`src/rtl/cmp_seq_arb_if.sv`:
```
// Bus bundle between two compare requesters, the result consumer and the
// shared 8-bit cascaded comparator. The slave view belongs to the sequencer.
interface cmp_seq_arb_if #(
  parameter int WIDTH = 32
);
  logic             req0_valid;
  logic             req0_ready;
  logic [WIDTH-1:0] req0_a;
  logic [WIDTH-1:0] req0_b;
  logic             req0_signed;
  logic             req1_valid;
  logic             req1_ready;
  logic [WIDTH-1:0] req1_a;
  logic [WIDTH-1:0] req1_b;
  logic             req1_signed;
  logic             rsp_valid;
  logic             rsp_ready;
  logic             rsp_id;
  logic             rsp_eq;
  logic             rsp_gt;
  logic             rsp_lt;
  logic [7:0]       cmp_a;
  logic [7:0]       cmp_b;
  logic             cmp_eq_in;
  logic             cmp_gt_in;
  logic             cmp_eq_out;
  logic             cmp_gt_out;

  modport slave (
    input  req0_valid, req0_a, req0_b, req0_signed,
    output req0_ready,
    input  req1_valid, req1_a, req1_b, req1_signed,
    output req1_ready,
    output rsp_valid, rsp_id, rsp_eq, rsp_gt, rsp_lt,
    input  rsp_ready,
    output cmp_a, cmp_b, cmp_eq_in, cmp_gt_in,
    input  cmp_eq_out, cmp_gt_out
  );

  modport master (
    output req0_valid, req0_a, req0_b, req0_signed,
    input  req0_ready,
    output req1_valid, req1_a, req1_b, req1_signed,
    input  req1_ready,
    input  rsp_valid, rsp_id, rsp_eq, rsp_gt, rsp_lt,
    output rsp_ready,
    input  cmp_a, cmp_b, cmp_eq_in, cmp_gt_in,
    output cmp_eq_out, cmp_gt_out
  );
endinterface

```
`src/rtl/cmp_seq_arb.sv`:
```
// Round-robin sequencer for the shared 8-bit cascaded comparator. A granted
// WIDTH-bit compare is fed one slice per cycle, MSB first, stopping at the
// first differing slice; the result is held until the consumer takes it.
module cmp_seq_arb #(
  parameter int WIDTH = 32
) (
  input logic          clock,
  input logic          resetn,
  cmp_seq_arb_if.slave bus
);
  localparam int NSLICE = WIDTH / 8;
  localparam int CNT_W  = (NSLICE > 1) ? $clog2(NSLICE) : 1;
  localparam logic [CNT_W-1:0] CNT_TOP = CNT_W'(NSLICE - 1);

  typedef enum logic [1:0] {IDLE, RUN, DONE} state_t;

  state_t           state;
  logic [CNT_W-1:0] cnt;
  logic             eq_acc;
  logic             gt_acc;
  logic             ptr;      // 1 = requester 1 wins a tie
  logic             id_q;
  logic [WIDTH-1:0] a_q;
  logic [WIDTH-1:0] b_q;
  logic             sgn_q;
  logic             gnt0;
  logic             gnt1;
  logic             msb_flip;

  // Select slice idx of v; flip inverts bit 7 so an unsigned compare of the
  // MSB slice yields two's-complement order.
  function automatic logic [7:0] slice_of(input logic [WIDTH-1:0] v,
                                          input logic [CNT_W-1:0] idx,
                                          input logic flip);
    logic [WIDTH-1:0] sh;
    sh = v >> {idx, 3'b000};
    return sh[7:0] ^ {flip, 7'b0};
  endfunction

  // Arbitration: only in IDLE and out of reset; the pointer breaks ties.
  always_comb begin
    gnt0 = resetn && (state == IDLE) && bus.req0_valid && (!bus.req1_valid || !ptr);
    gnt1 = resetn && (state == IDLE) && bus.req1_valid && (!bus.req0_valid || ptr);
    bus.req0_ready = gnt0;
    bus.req1_ready = gnt1;
  end

  // Comparator drive: the current latched slice and cascade inputs while running.
  always_comb begin
    msb_flip      = sgn_q && (cnt == CNT_TOP);
    bus.cmp_a     = '0;
    bus.cmp_b     = '0;
    bus.cmp_eq_in = 1'b0;
    bus.cmp_gt_in = 1'b0;
    if (state == RUN) begin
      bus.cmp_a     = slice_of(a_q, cnt, msb_flip);
      bus.cmp_b     = slice_of(b_q, cnt, msb_flip);
      bus.cmp_eq_in = eq_acc;
      bus.cmp_gt_in = gt_acc;
    end
  end

  // Operand capture on acceptance; requesters are free to change them afterwards.
  always_ff @(posedge clock) begin
    if (gnt0 || gnt1) begin
      a_q   <= gnt1 ? bus.req1_a      : bus.req0_a;
      b_q   <= gnt1 ? bus.req1_b      : bus.req0_b;
      sgn_q <= gnt1 ? bus.req1_signed : bus.req0_signed;
    end
  end

  // Sequencer FSM: accept, walk slices MSB first, hold result until taken.
  always_ff @(posedge clock or negedge resetn) begin
    if (!resetn) begin
      state         <= IDLE;
      cnt           <= CNT_TOP;
      eq_acc        <= 1'b1;
      gt_acc        <= 1'b0;
      ptr           <= 1'b0;
      id_q          <= 1'b0;
      bus.rsp_valid <= 1'b0;
      bus.rsp_id    <= 1'b0;
      bus.rsp_eq    <= 1'b0;
      bus.rsp_gt    <= 1'b0;
      bus.rsp_lt    <= 1'b0;
    end else begin
      case (state)
        IDLE: begin
          if (gnt0 || gnt1) begin
            id_q   <= gnt1;
            ptr    <= !gnt1;
            eq_acc <= 1'b1;
            gt_acc <= 1'b0;
            cnt    <= CNT_TOP;
            state  <= RUN;
          end
        end
        RUN: begin
          eq_acc <= bus.cmp_eq_out;
          gt_acc <= bus.cmp_gt_out;
          if (!bus.cmp_eq_out || (cnt == '0)) begin
            state         <= DONE;
            bus.rsp_valid <= 1'b1;
            bus.rsp_id    <= id_q;
            bus.rsp_eq    <= bus.cmp_eq_out;
            bus.rsp_gt    <= bus.cmp_gt_out;
            bus.rsp_lt    <= !bus.cmp_eq_out && !bus.cmp_gt_out;
          end else begin
            cnt <= cnt - 1'b1;
          end
        end
        DONE: begin
          if (bus.rsp_ready) begin
            state         <= IDLE;
            bus.rsp_valid <= 1'b0;
            bus.rsp_id    <= 1'b0;
            bus.rsp_eq    <= 1'b0;
            bus.rsp_gt    <= 1'b0;
            bus.rsp_lt    <= 1'b0;
          end
        end
        default: state <= IDLE;
      endcase
    end
  end
endmodule
```
`src/flat_wrapper.sv`:
```
// flat-port wrapper written by rule: the top's interface ports become plain ports
module cmp_seq_arb_flat 
#(
  parameter int WIDTH = 32
)
  (clock, resetn, bus_req0_valid, bus_req0_a, bus_req0_b, bus_req0_signed, bus_req0_ready, bus_req1_valid, bus_req1_a, bus_req1_b, bus_req1_signed, bus_req1_ready, bus_rsp_valid, bus_rsp_id, bus_rsp_eq, bus_rsp_gt, bus_rsp_lt, bus_rsp_ready, bus_cmp_a, bus_cmp_b, bus_cmp_eq_in, bus_cmp_gt_in, bus_cmp_eq_out, bus_cmp_gt_out);
  cmp_seq_arb_if #(.WIDTH(WIDTH)) bus_i ();
  input logic clock;
  input logic resetn;
  input wire logic [$bits(bus_i.req0_valid)-1:0] bus_req0_valid;
  input wire logic [$bits(bus_i.req0_a)-1:0] bus_req0_a;
  input wire logic [$bits(bus_i.req0_b)-1:0] bus_req0_b;
  input wire logic [$bits(bus_i.req0_signed)-1:0] bus_req0_signed;
  output wire logic [$bits(bus_i.req0_ready)-1:0] bus_req0_ready;
  input wire logic [$bits(bus_i.req1_valid)-1:0] bus_req1_valid;
  input wire logic [$bits(bus_i.req1_a)-1:0] bus_req1_a;
  input wire logic [$bits(bus_i.req1_b)-1:0] bus_req1_b;
  input wire logic [$bits(bus_i.req1_signed)-1:0] bus_req1_signed;
  output wire logic [$bits(bus_i.req1_ready)-1:0] bus_req1_ready;
  output wire logic [$bits(bus_i.rsp_valid)-1:0] bus_rsp_valid;
  output wire logic [$bits(bus_i.rsp_id)-1:0] bus_rsp_id;
  output wire logic [$bits(bus_i.rsp_eq)-1:0] bus_rsp_eq;
  output wire logic [$bits(bus_i.rsp_gt)-1:0] bus_rsp_gt;
  output wire logic [$bits(bus_i.rsp_lt)-1:0] bus_rsp_lt;
  input wire logic [$bits(bus_i.rsp_ready)-1:0] bus_rsp_ready;
  output wire logic [$bits(bus_i.cmp_a)-1:0] bus_cmp_a;
  output wire logic [$bits(bus_i.cmp_b)-1:0] bus_cmp_b;
  output wire logic [$bits(bus_i.cmp_eq_in)-1:0] bus_cmp_eq_in;
  output wire logic [$bits(bus_i.cmp_gt_in)-1:0] bus_cmp_gt_in;
  input wire logic [$bits(bus_i.cmp_eq_out)-1:0] bus_cmp_eq_out;
  input wire logic [$bits(bus_i.cmp_gt_out)-1:0] bus_cmp_gt_out;
  assign bus_i.req0_valid = bus_req0_valid;
  assign bus_i.req0_a = bus_req0_a;
  assign bus_i.req0_b = bus_req0_b;
  assign bus_i.req0_signed = bus_req0_signed;
  assign bus_req0_ready = bus_i.req0_ready;
  assign bus_i.req1_valid = bus_req1_valid;
  assign bus_i.req1_a = bus_req1_a;
  assign bus_i.req1_b = bus_req1_b;
  assign bus_i.req1_signed = bus_req1_signed;
  assign bus_req1_ready = bus_i.req1_ready;
  assign bus_rsp_valid = bus_i.rsp_valid;
  assign bus_rsp_id = bus_i.rsp_id;
  assign bus_rsp_eq = bus_i.rsp_eq;
  assign bus_rsp_gt = bus_i.rsp_gt;
  assign bus_rsp_lt = bus_i.rsp_lt;
  assign bus_i.rsp_ready = bus_rsp_ready;
  assign bus_cmp_a = bus_i.cmp_a;
  assign bus_cmp_b = bus_i.cmp_b;
  assign bus_cmp_eq_in = bus_i.cmp_eq_in;
  assign bus_cmp_gt_in = bus_i.cmp_gt_in;
  assign bus_i.cmp_eq_out = bus_cmp_eq_out;
  assign bus_i.cmp_gt_out = bus_cmp_gt_out;
  cmp_seq_arb #(.WIDTH(WIDTH)) u_core (.clock(clock), .resetn(resetn), .bus(bus_i));
endmodule
```
`config.mk`:
```
export PLATFORM = asap7
export DESIGN_NAME = cmp_seq_arb_flat
export DESIGN_NICKNAME = d
export VERILOG_FILES = /design/src/rtl/cmp_seq_arb_if.sv /design/src/rtl/cmp_seq_arb.sv /design/src/flat_wrapper.sv
export SDC_FILE = /design/constraint.sdc
export NUM_CORES = 1
export LEC_CHECK = 0
export ABC_AREA = 1
export CAP_MARGIN = 20
export CORE_MARGIN = 1
export CORE_UTILIZATION = 35
export CORNER = TC
export CTS_CLUSTER_DIAMETER = 15
export DETAILED_ROUTE_END_ITERATION = 10
export DONT_BUFFER_PORTS = 1
export PLACE_DENSITY_LB_ADDON = 0.15
export SYNTH_ARGS = -nofsm -noshare
export SYNTH_HDL_FRONTEND = slang
export SYNTH_SLANG_ARGS = --single-unit
```
`constraint.sdc`:
```
# times in ps, capacitances in fF
create_clock -name clock -period 490 [get_ports clock]
set_input_delay 98 -clock clock [delete_from_list [all_inputs] [get_ports clock]]
set_output_delay 98 -clock clock [all_outputs]
set_load 1 [all_outputs]
```
==> results of run 1 <==
## per-stage QoR
step	setup WS (ps)	hold WS, ps	power [mW]
after floorplan	194.5	54.25	0.9676
after global placement	155.4	57.29	0.9978
after detailed placement	150.6	57.54	1.000
after CTS	75.21	2.980	1.111
after global routing	61.06	0.2959	1.147
final	78.39	5.883	1.099
## flip-flops by register name (all words and copies together), names as in the netlist
| register | cells |
|---|---|
| u_core.a_q | 32 |
| u_core.b_q | 32 |
| u_core.bus.rsp_eq | 1 |
| u_core.bus.rsp_gt | 1 |
| u_core.bus.rsp_id | 1 |
| u_core.bus.rsp_lt | 1 |
| u_core.bus.rsp_valid | 1 |
| u_core.cnt | 2 |
| u_core.eq_acc | 1 |
| u_core.gt_acc | 1 |
| u_core.id_q | 1 |
| u_core.ptr | 1 |
| u_core.sgn_q | 1 |
| u_core.state | 2 |
## cell type report
cell class	instances	area [um^2]	share of cell area
Clock buffer	11	1.108	0.01591
Clock inverter	5	0.4228	0.006069
Inverter	33	1.502	0.02156
Multi-Input combinational cell	347	38.23	0.5488
Sequential cell	78	23.88	0.3428
Tap cell	102	2.974	0.04270
Tie cell	13	0.5686	0.008162
Timing Repair Buffer	10	0.9769	0.01402
## routing by layer
layer  wire length, um  GRT usage
M2                 548     0.1479
M3                 662     0.1360
M4                 157    0.03455
M5                  95    0.03227
M6                   0          0
M7                   0          0
## synth_stat cells, drive strengths merged
| master | instances |
|---|---|
| INV | 33 |
| DFFASRHQN | 13 |
| OR4 | 1 |
| NAND3 | 3 |
| DFFHQN | 65 |
| AOI21 | 27 |
| BUF | 35 |
| AO22 | 7 |
| OAI21 | 28 |
| NOR2 | 40 |
| AND3 | 1 |
| AOI22 | 55 |
| OR2 | 51 |
| AO21 | 47 |
| TIEHI | 1 |
| NAND2 | 87 |
## power breakdown
group | internal [mW] | total [mW] | switching (mW)
logic | 0.247 | 0.569 | 0.322
clock network | 0.0438 | 0.114 | 0.0699
registers | 0.359 | 0.416 | 0.0571
total | 0.650 | 1.10 | 0.449
## logic make-up after synthesis
group | Yosys count | synth area share
and+or+nand+nor | 183 | 0.2767
AOI/OAI and AO/OA | 164 | 0.2870
other | 1 | 0.0006450
DFF | 78 | 0.3522
buffers and inverters | 68 | 0.08342
## how the worst min path moves through the flow
stage,end,slack (ps),depth (start not counted)
4_1_cts,u_core.bus.rsp_id,3,0
3_3_place_gp,u_core.id_q,57,1
5_1_grt,u_core.bus.rsp_id,0.3,0
3_5_place_dp,u_core.id_q,58,1
6_report,u_core.state[1],6,0
2_1_floorplan,u_core.id_q,54,1
## what timing repair did
action | 4_1_cts | 5_1_grt
endpoints found under the hold margin | 3 | 0
gates resized for setup | 0 | 0
hold buffers | 1 | 0
## worst reg2reg max path: stages, from the launching register on
cell and delay [ps]:
DFFASRHQNx1 92, INVx2 20, NAND2x1 49, BUFx3 58, INVx1 33, NAND2x1 20, OAI21x1 20, OAI21x1 11
==> metrics.md, run 1 <==
| Metric | Value |
|---|---|
| Crit path capture | bus_cmp_b[7] |
| H-Tree Depth | 3 |
| WP depth | 4 |
| Drt pass-1 iters | 3 |
| CTS Buf Count | 9 |
| Grt total ovfl | 0 |
| Post-Route WL | 1464 um |
| Area added between synthesis and finish | 2.730% |
| Post-CTS Setup Inserts | 0 |
| Status | finished, final reports clean |
| P_leak | 51.28 nW |
| Detail Route Antenna Nets | 0 |
| Crit-path max FO | 22 |
| Pwr dens | 15770 mW/mm^2 |
| Hold Fails Final Rpt | 0 |
| Port buffer count | 0 |
| Die X | 15.92 um |
| Max cap viols | 0 |
| Post-synth top area cell | DFFHQNx1 |
| Starting density of the core | 0.3549 |
| Max clock buf depth | 2 |
| Fin nets | 629 |
| DRC | 0 |
| 1st-iter DRT viols | 59 |
| Setup CP Type | flop to primary output |
| FP Rows | 51 |
| Worst-Margin Slew | 180.8 ps |
| Fmax | 2430 MHz |
| Distinct cell type count after synthesis | 23 |
| Crit share post-route | 0.8400 |
| Synth Instances | 494 |
| Post-synth top area share | 0.2795 |
| Synth warnings | 1 |
| Worst path buffer plus inverter count | 1 |
| Core box area | 191.1 um^2 |
| Avg Cell Area, Syn | 0.1373 um^2 |
| Die area | 253.4 um^2 |
| FF-to-FF setup slack | 171 ps |
| N_diodes | 0 |
| Count of final max-slew check failures | 0 |
| CTS tree | done |
| Average wire per standard cell | 2.444 um |
| Largest net degree at the start of global routing | 49 |
| Post-DP HPWL | 1164 um |
| Cell Area, Synth | 67.81 um^2 |
| Final instance area | 69.66 um^2 |
| Fin Clk Skew | 4.100 ps |
| Placed instance area | 68.06 um^2 |
| Yosys reg bits | 78 |
| Post-Layout Cell Count | 599 |
| Final setup fails | 0 |
| Layout cell share with drive strength beyond 1 | 0.2475 |
| Placed Cells | 582 |
| Vias in the first global route | 4303 |
| Reg2reg end | u_core.cnt[0] |
| CP endpoint kind | primary output |
| Final GP Congestion | 0.5482 |
| R2R depth | 7 |
| Max incr delay on CP | 87 ps |
| Most frequent cells in the layout | 65 x DFFHQNx1, 55 x AOI22x1, 51 x OR2x2, 48 x NAND2x1, 47 x AO21x1 |
| Peak VDD IR | 0.003866 V |
| Root Buffer | BUFx4 |
| Die height | 15.92 um |
| Setup crit start | u_core.cnt[0] |
| Crit path time final | 411.6 ps |
| Setup TNS | 0 ps |
| Tot GR Track Use | 0.07129 |
| Synth top area cells | DFFHQNx1 28%, AOI22x1 12%, NAND2x2 8.4% |
| Slew HR | 0.4349 |
| Arrival @ worst endpoint | 314 ps |
| Sequential fraction of the synthesis area | 0.3522 |
| First-pass GRT wire length | 2182 um |
| Worst hold path type | primary input to asynchronous set/reset pin |
| Vias | 4054 |
| Vias per Instance | 6.768 |
| Crit-path cells | INVx1 > AND3x1 > AO21x1 > AOI21x1 |
| Final Core Density | 0.3645 |
| Skew-Pair Late Insertion Delay | 64 ps |
| Fill cells | 958 |
| Worst Path Required | 392 ps |
| RSZ-0062 raised after global routing | no |
| CTS Sinks | 78 |
| Top delay family on crit path | buffers and inverters |
| Crit start category | flop |
| Critical-path top delay cell | INVx1 |
| Io pins | 162 |
| Commonest non-fill, non-tap cell in the layout | DFFHQNx1 |
| Reg-to-reg startpoint | u_core.state[0] |
| Clock slew at reported path FFs | 26 ps |
Note: power is estimated with default switching activity, not from simulation.
==> inputs of run 2 (changes only) <==
- ABC_AREA: 1 -> 0
- clock period: 490 -> 400 ps (I/O delays scaled with it)
==> metrics.md, run 2 <==
| Metric | Value |
|---|---|
| Simple-gate area share of the yosys netlist | 0.1002 (-0.1765) |
| Die height | 14.59 um (-8.4%) |
| Commonest non-fill, non-tap cell in the layout | INVx1 |
| Final Core Density | 0.3715 (+0.006995) |
| Arrival @ worst endpoint | 295 ps (-18 ps) |
| Post-synthesis xor/xnor area fraction | 0 (unchanged) |
| FP Rows | 46 (-9.8%) |
| R2R depth | 5 (-2) |
| Cell Area, Synth | 55.45 um^2 (-18%) |
| P_leak | 43.14 nW (-16%) |
| Fill cells | 764 (-20%) |
| Final GP Congestion | 0.5406 (-1.4%) |
| Switching share of total power | 0.3412 (-0.06751) |
| N_diodes | 0 (unchanged) |
| Combinational Power Share | 0.452 (-0.066) |
| CTS Buf Count | 9 (unchanged) |
| Detail Route Antenna Nets | 0 (unchanged) |
| Seq pwr share | 0.428 (+0.049) |
| Crit-path cells | BUFx6f > NAND2x1 > OA211x2 > OR3x1 > AND3x1 |
| Max incr delay on CP | 65 ps (-22 ps) |
| Multi-input logic area | 24.93 um^2 (-35%) |
| Post-synth top area share | 0.3418 (+0.06233) |
| Reg-to-reg startpoint | u_core.state[1] |
| Drt pass-1 iters | 4 (+1) |
| CTS tree | done |
| Internal power | 772.2 uW (+19%) |
| 1st-iter DRT viols | 132 (+120%) |
| Peak VDD IR | 0.003437 V (-11%) |
| Setup CP Type | flop to primary output |
| Die X | 14.59 um (-8.4%) |
| H-Tree Depth | 3 (unchanged) |
| Synth top area cells | DFFHQNx1 34%, AO222x2 17%, DFFASRHQNx1 8.9% |
| Setup crit start | u_core.cnt[0] |
| Max clock buf depth | 2 (unchanged) |
| Pwr dens | 20280 mW/mm^2 (+29%) |
| Fin Clk Skew | 4.052 ps (-0.04819 ps) |
| Average wire per standard cell | 2.975 um (+22%) |
| Placed instance area | 56.21 um^2 (-17%) |
| Avg Cell Area, Syn | 0.1411 um^2 (+2.8%) |
| Layout cell share with drive strength beyond 1 | 0.3622 (+0.1148) |
| Worst Path Required | 320 ps (-72 ps) |
| Hold Fails Final Rpt | 0 (unchanged) |
| Worst-Margin Slew | 131.4 ps (-49.42 ps) |
| DRC | 0 (unchanged) |
| Slew HR | 0.5893 (+0.1544) |
| Status | finished, final reports clean |
| CTS Sinks | 78 (unchanged) |
| Vias | 3899 (-3.8%) |
| First-pass GRT wire length | 2099 um (-3.8%) |
| Setup TNS | 0 ps (unchanged) |
| Crit share post-route | 0.9378 |
| Main combinational cell family by area after synthesis | compound AO/OA/AOI/OAI gates |
| Resize count post-CTS | 0 (unchanged) |
| Final setup fails | 0 (unchanged) |
| Synth Instances | 393 (-20%) |
| Root Buffer | BUFx4 |
| Critical-path top delay cell | DFFASRHQNx1 |
| Count of final max-slew check failures | 0 (unchanged) |
| Post-synth top area cell | DFFHQNx1 |
| Fmax | 2666 MHz |
| Most frequent cells in the layout | 72 x INVx1, 65 x DFFHQNx1, 55 x AO222x2, 36 x NAND2x1, 33 x OA211x2 |
| Crit path time final | 375.1 ps |
| Worst hold path type | primary input to asynchronous set/reset pin |
| Die area | 212.8 um^2 (-16%) |
| Crit-path max FO | 59 (+170%) |
| Synth warnings | 1 (unchanged) |
| Grt total ovfl | 0 (unchanged) |
| Distinct cell type count after synthesis | 25 (+8.7%) |
| Complex-gate fraction of the synthesized area | 0.3495 (+0.06243) |
| Crit start category | flop |
| Most common cell in the synthesized netlist | INVx1 |
| Placed Cells | 468 (-20%) |
| Vias in the first global route | 3730 (-13%) |
| Io pins | 162 (unchanged) |
| Starting density of the core | 0.3564 (+0.001503) |
| Tot Pwr | 1.172 mW (+6.7%) |
| Post-CTS Setup Inserts | 0 (unchanged) |
| Tot GR Track Use | 0.08213 (+0.01084) |
| Fin nets | 525 (-17%) |
| Post-Route WL | 1440 um (-1.6%) |
| Skew-Pair Late Insertion Delay | 65 ps (about the same) |
| Post-Layout Cell Count | 484 (-19%) |
| Synth Flop Type | DFFHQNx1 |
| Hold-fix buffers at CTS | 1 (unchanged) |
| Top post-synthesis cells by count | 73 x INVx1, 65 x DFFHQNx1, 55 x AO222x2 |
| Core box area | 155.6 um^2 (-19%) |
| Vias per Instance | 8.056 (+19%) |
| Clock power frac | 0.120 (+0.017) |
| Clock slew at reported path FFs | 24 ps (-2 ps) |
| CP endpoint kind | primary output |
| Largest net degree at the start of global routing | 60 (+22%) |
| Final instance area | 57.81 um^2 (-17%) |
| Post-DP HPWL | 1040 um (-11%) |
| RSZ-0062 raised after global routing | no |
| Register area | 23.88 um^2 (unchanged) |
| Asr flop ratio synth | 0.1667 (unchanged) |
| Yosys reg bits | 78 (unchanged) |
| NetSw | 399.9 uW (-11%) |
| Sequential fraction of the synthesis area | 0.4307 (+0.07853) |
| Area added between synthesis and finish | 4.259% |
| Top flop regs | u_core.a_q: 32 flops, u_core.b_q: 32 flops |
| Max cap viols | 0 (unchanged) |
| Post-synthesis adder-cell area fraction | 0 (unchanged) |
| Port buffer count | 0 (unchanged) |
## run 2: changes by cell type in the layout (fill, tap and decap cells not counted), moves of 17 or more
cell	before	now
AO21x1	47	14
AO222x2	0	55
AOI21x1	27	1
AOI22x1	55	1
INVx1	29	72
NAND2x2	39	0
NOR2x1	38	12
OA211x2	0	33
OA21x2	0	17
OAI21x1	28	6
OR2x2	51	0
## run 2: final timing paths
path                            slack (ps)                   end
worst max-delay path                    25          bus_cmp_b[7]
worst min-delay path                    14            u_core.ptr
worst max register to register          78        u_core.a_q[17]
worst min register to register          56  u_core.bus.rsp_valid
max in group asynchronous              343         u_core.eq_acc
min in group clock                      19     u_core.bus.rsp_lt
## run 2: final cells by class
type	instances	area share
Clock inverter	1	0.001261
Tie cell	13	0.009836
Clock buffer	14	0.02522
Timing Repair Buffer	9	0.01740
Tap cell	92	0.04641
Inverter	73	0.05549
Multi-Input combinational cell	204	0.4313
Sequential cell	78	0.4131
## run 2: power groups by stage
stage	logic, mW	registers, mW	clock network, mW
after detailed placement	0.531	0.513	0
final	0.530	0.501	0.141
after global placement	0.529	0.513	0
after global routing	0.561	0.509	0.151
after floorplan	0.499	0.502	0
after CTS	0.535	0.502	0.144
## run 2: worst max-delay path, delay by kind of cell, from the launching register on
family / cells / cell delay (ps)
buffers and inverters: 1 / 51
AOI/OAI and AO/OA: 1 / 40
DFF: 1 / 65
and+or+nand+nor: 3 / 71
## run 2: per-layer routing
metal  share of wire  track usage  wire length, um
M5              0.11      0.05846              158
M3              0.38       0.1275              548
M7                 0            0                0
M2              0.38       0.1749              553
M6                 0            0                0
M4              0.12      0.05216              178
## run 2: logic make-up after synthesis
group,Yosys count
AOI/OAI and AO/OA,141
buffers and inverters,110
DFF,78
and+or+nand+nor,63
other,1
## run 2: stage by stage
step	setup slack (ps)	hold slack [ps]
2_1_floorplan	96.71	53.33
3_3_place_gp	87.47	55.43
3_5_place_dp	83.88	55.32
4_1_cts	22.03	13.80
5_1_grt	12.37	10.01
6_report	24.87	13.67
==> inputs of run 3 (changes only) <==
- clock period: 400 -> 429 ps (I/O delays scaled with it)
==> metrics.md, run 3 (same netlist as run 2, synthesis figures left out) <==
| Metric | Value |
|---|---|
| Status | finished, final reports clean |
| H-Tree Depth | 3 (unchanged) |
| Setup CP Type | flop to primary output |
| Root Buffer | BUFx4 |
| CTS tree | done |
| Tot GR Track Use | 0.07877 (-0.003359) |
| Die area | 212.8 um^2 (unchanged) |
| WHS | 20.35 ps (+6.672 ps) |
| CTS Sinks | 78 (unchanged) |
| Area added between synthesis and finish | 4.128% |
| CTS Buf Count | 9 (unchanged) |
| P_leak | 42.92 nW (-0.50%) |
| Clock slew at reported path FFs | 24 ps (about the same) |
| 1st-iter DRT viols | 110 (-17%) |
| N_diodes | 0 (unchanged) |
| RSZ-0062 raised after global routing | no |
| DRC | 0 (unchanged) |
| Worst hold path type | primary input to asynchronous set/reset pin |
| Drt pass-1 iters | 4 (unchanged) |
| Final GP Congestion | 0.5451 (+0.83%) |
| Port buffer count | 0 (unchanged) |
| Final setup fails | 0 (unchanged) |
| Combinational Power Share | 0.448 (-0.004) |
| Max clock buf depth | 2 (unchanged) |
| Peak VDD IR | 0.003172 V (-7.7%) |
| Top flop regs | u_core.a_q: 32 flops, u_core.b_q: 32 flops |
| FP Rows | 46 (unchanged) |
| Die height | 14.59 um (unchanged) |
| Most frequent cells in the layout | 72 x INVx1, 65 x DFFHQNx1, 55 x AO222x2, 36 x NAND2x1, 33 x OA211x2 |
| Crit start category | flop |
| First-pass GRT wire length | 2014 um (-4.0%) |
| Core box area | 155.6 um^2 (unchanged) |
| Switching share of total power | 0.3408 (-0.0003550) |
| Clock power frac | 0.124 (+0.004) |
| Setup TNS | 0 ps (unchanged) |
| Grt total ovfl | 0 (unchanged) |
| Worst-Margin Slew | 114.6 ps (-16.80 ps) |
| Tot Pwr | 1.092 mW (-6.8%) |
| Placed instance area | 56.03 um^2 (-0.31%) |
| Skew-Pair Late Insertion Delay | 64 ps (about the same) |
| Crit-path max FO | 59 (unchanged) |
| Starting density of the core | 0.3564 (unchanged) |
| CP endpoint kind | primary output |
| Pwr dens | 18910 mW/mm^2 (-6.7%) |
| Seq pwr share | 0.428 (about the same) |
| Post-Route WL | 1411 um (-2.0%) |
| Fmax | 2654 MHz |
| Register area | 23.88 um^2 (unchanged) |
| Internal power | 719.8 uW (-6.8%) |
| Detail Route Antenna Nets | 0 (unchanged) |
| Commonest non-fill, non-tap cell in the layout | INVx1 |
| Io pins | 162 (unchanged) |
| Fill cells | 744 (-2.6%) |
| Die X | 14.59 um (unchanged) |
| Max cap viols | 0 (unchanged) |
| Post-DP HPWL | 1032 um (-0.76%) |
| Final instance area | 57.74 um^2 (-0.13%) |
| Count of final max-slew check failures | 0 (unchanged) |
| Fin nets | 523 (-0.38%) |
| Fin Clk Skew | 3.941 ps (-0.1108 ps) |
| NetSw | 372.2 uW (-6.9%) |
| Worst Path Required | 343 ps (+23 ps) |
| Vias per Instance | 7.768 (-3.6%) |
| Crit share post-route | 0.8781 |
| Layout cell share with drive strength beyond 1 | 0.3606 (-0.001631) |
| Arrival @ worst endpoint | 291 ps (-4 ps) |
| Average wire per standard cell | 2.921 um (-1.8%) |
| Slew HR | 0.6418 (+0.05250) |
| Crit path time final | 376.7 ps |
| Multi-input logic area | 24.93 um^2 (unchanged) |
| Vias | 3752 (-3.8%) |
| Vias in the first global route | 3582 (-4.0%) |
| Largest net degree at the start of global routing | 60 (unchanged) |
| Hold Fails Final Rpt | 0 (unchanged) |
## run 3: path summary, 6_finish.rpt
check / startpoint / end / slack [ps] / cells past startpoint
max reg2reg: u_core.state[1] / u_core.b_q[23] / 83 / 5
min reg2reg: u_core.bus.rsp_valid / u_core.bus.rsp_valid / 57 / 1
max: u_core.cnt[0] / bus_cmp_a[7] / 52 / 5
min in group clock: bus_req1_a[10] / u_core.a_q[10] / 26 / 1
max in group asynchronous: resetn / u_core.cnt[1] / 366 / 1
min: resetn / u_core.id_q / 20 / 1
## run 3: layer usage
metal	track usage	vias to the layer above	routed length, um	part of all wire
M1	-	1416	-	-
M2	0.1648	1950	535	0.38
M3	0.1239	263	536	0.38
M4	0.05627	119	193	0.14
M5	0.05086	4	145	0.10
M6	0	0	0	0
M7	0	-	0	0
## run 3: worst max-delay path, stage by stage, from the launching register on
cell and delay [ps]:
DFFASRHQNx1 65, BUFx6f 47, NAND2x1 16, OA211x2 38, OR3x1 29, AND3x1 20
## run 3: power by group through the flow
stage | logic [mW] | clock network, mW | registers [mW]
after CTS | 0.495 | 0.138 | 0.468
after detailed placement | 0.491 | 0 | 0.478
after global routing | 0.518 | 0.144 | 0.474
final | 0.490 | 0.135 | 0.467
after floorplan | 0.465 | 0 | 0.468
after global placement | 0.489 | 0 | 0.478
## run 3: through the flow
step | setup WS [ps] | cells | util
after global routing | 34.66 | 483 | 0.3711
after floorplan | 119.9 | 405 | -
after CTS | 47.39 | 483 | 0.3711
after detailed placement | 95.31 | 466 | 0.3601
final | 52.28 | 483 | 0.3711
after global placement | 95.88 | 466 | 0.3601
## run 3: cell type report
class | instances | share of cell area
clock buffer | 13 | 0.02449
multi-input combinational | 204 | 0.4318
tie | 13 | 0.009848
sequential | 78 | 0.4136
inverter | 73 | 0.05556
timing repair buffer | 7 | 0.01439
tap | 92 | 0.04646
clock inverter | 3 | 0.003788
## run 3: what timing repair did
action	4_1_cts	5_1_grt
setup buffers	0	0
hold buffers	1	0
hold endpoints to repair	13	0
resized for setup	0	0
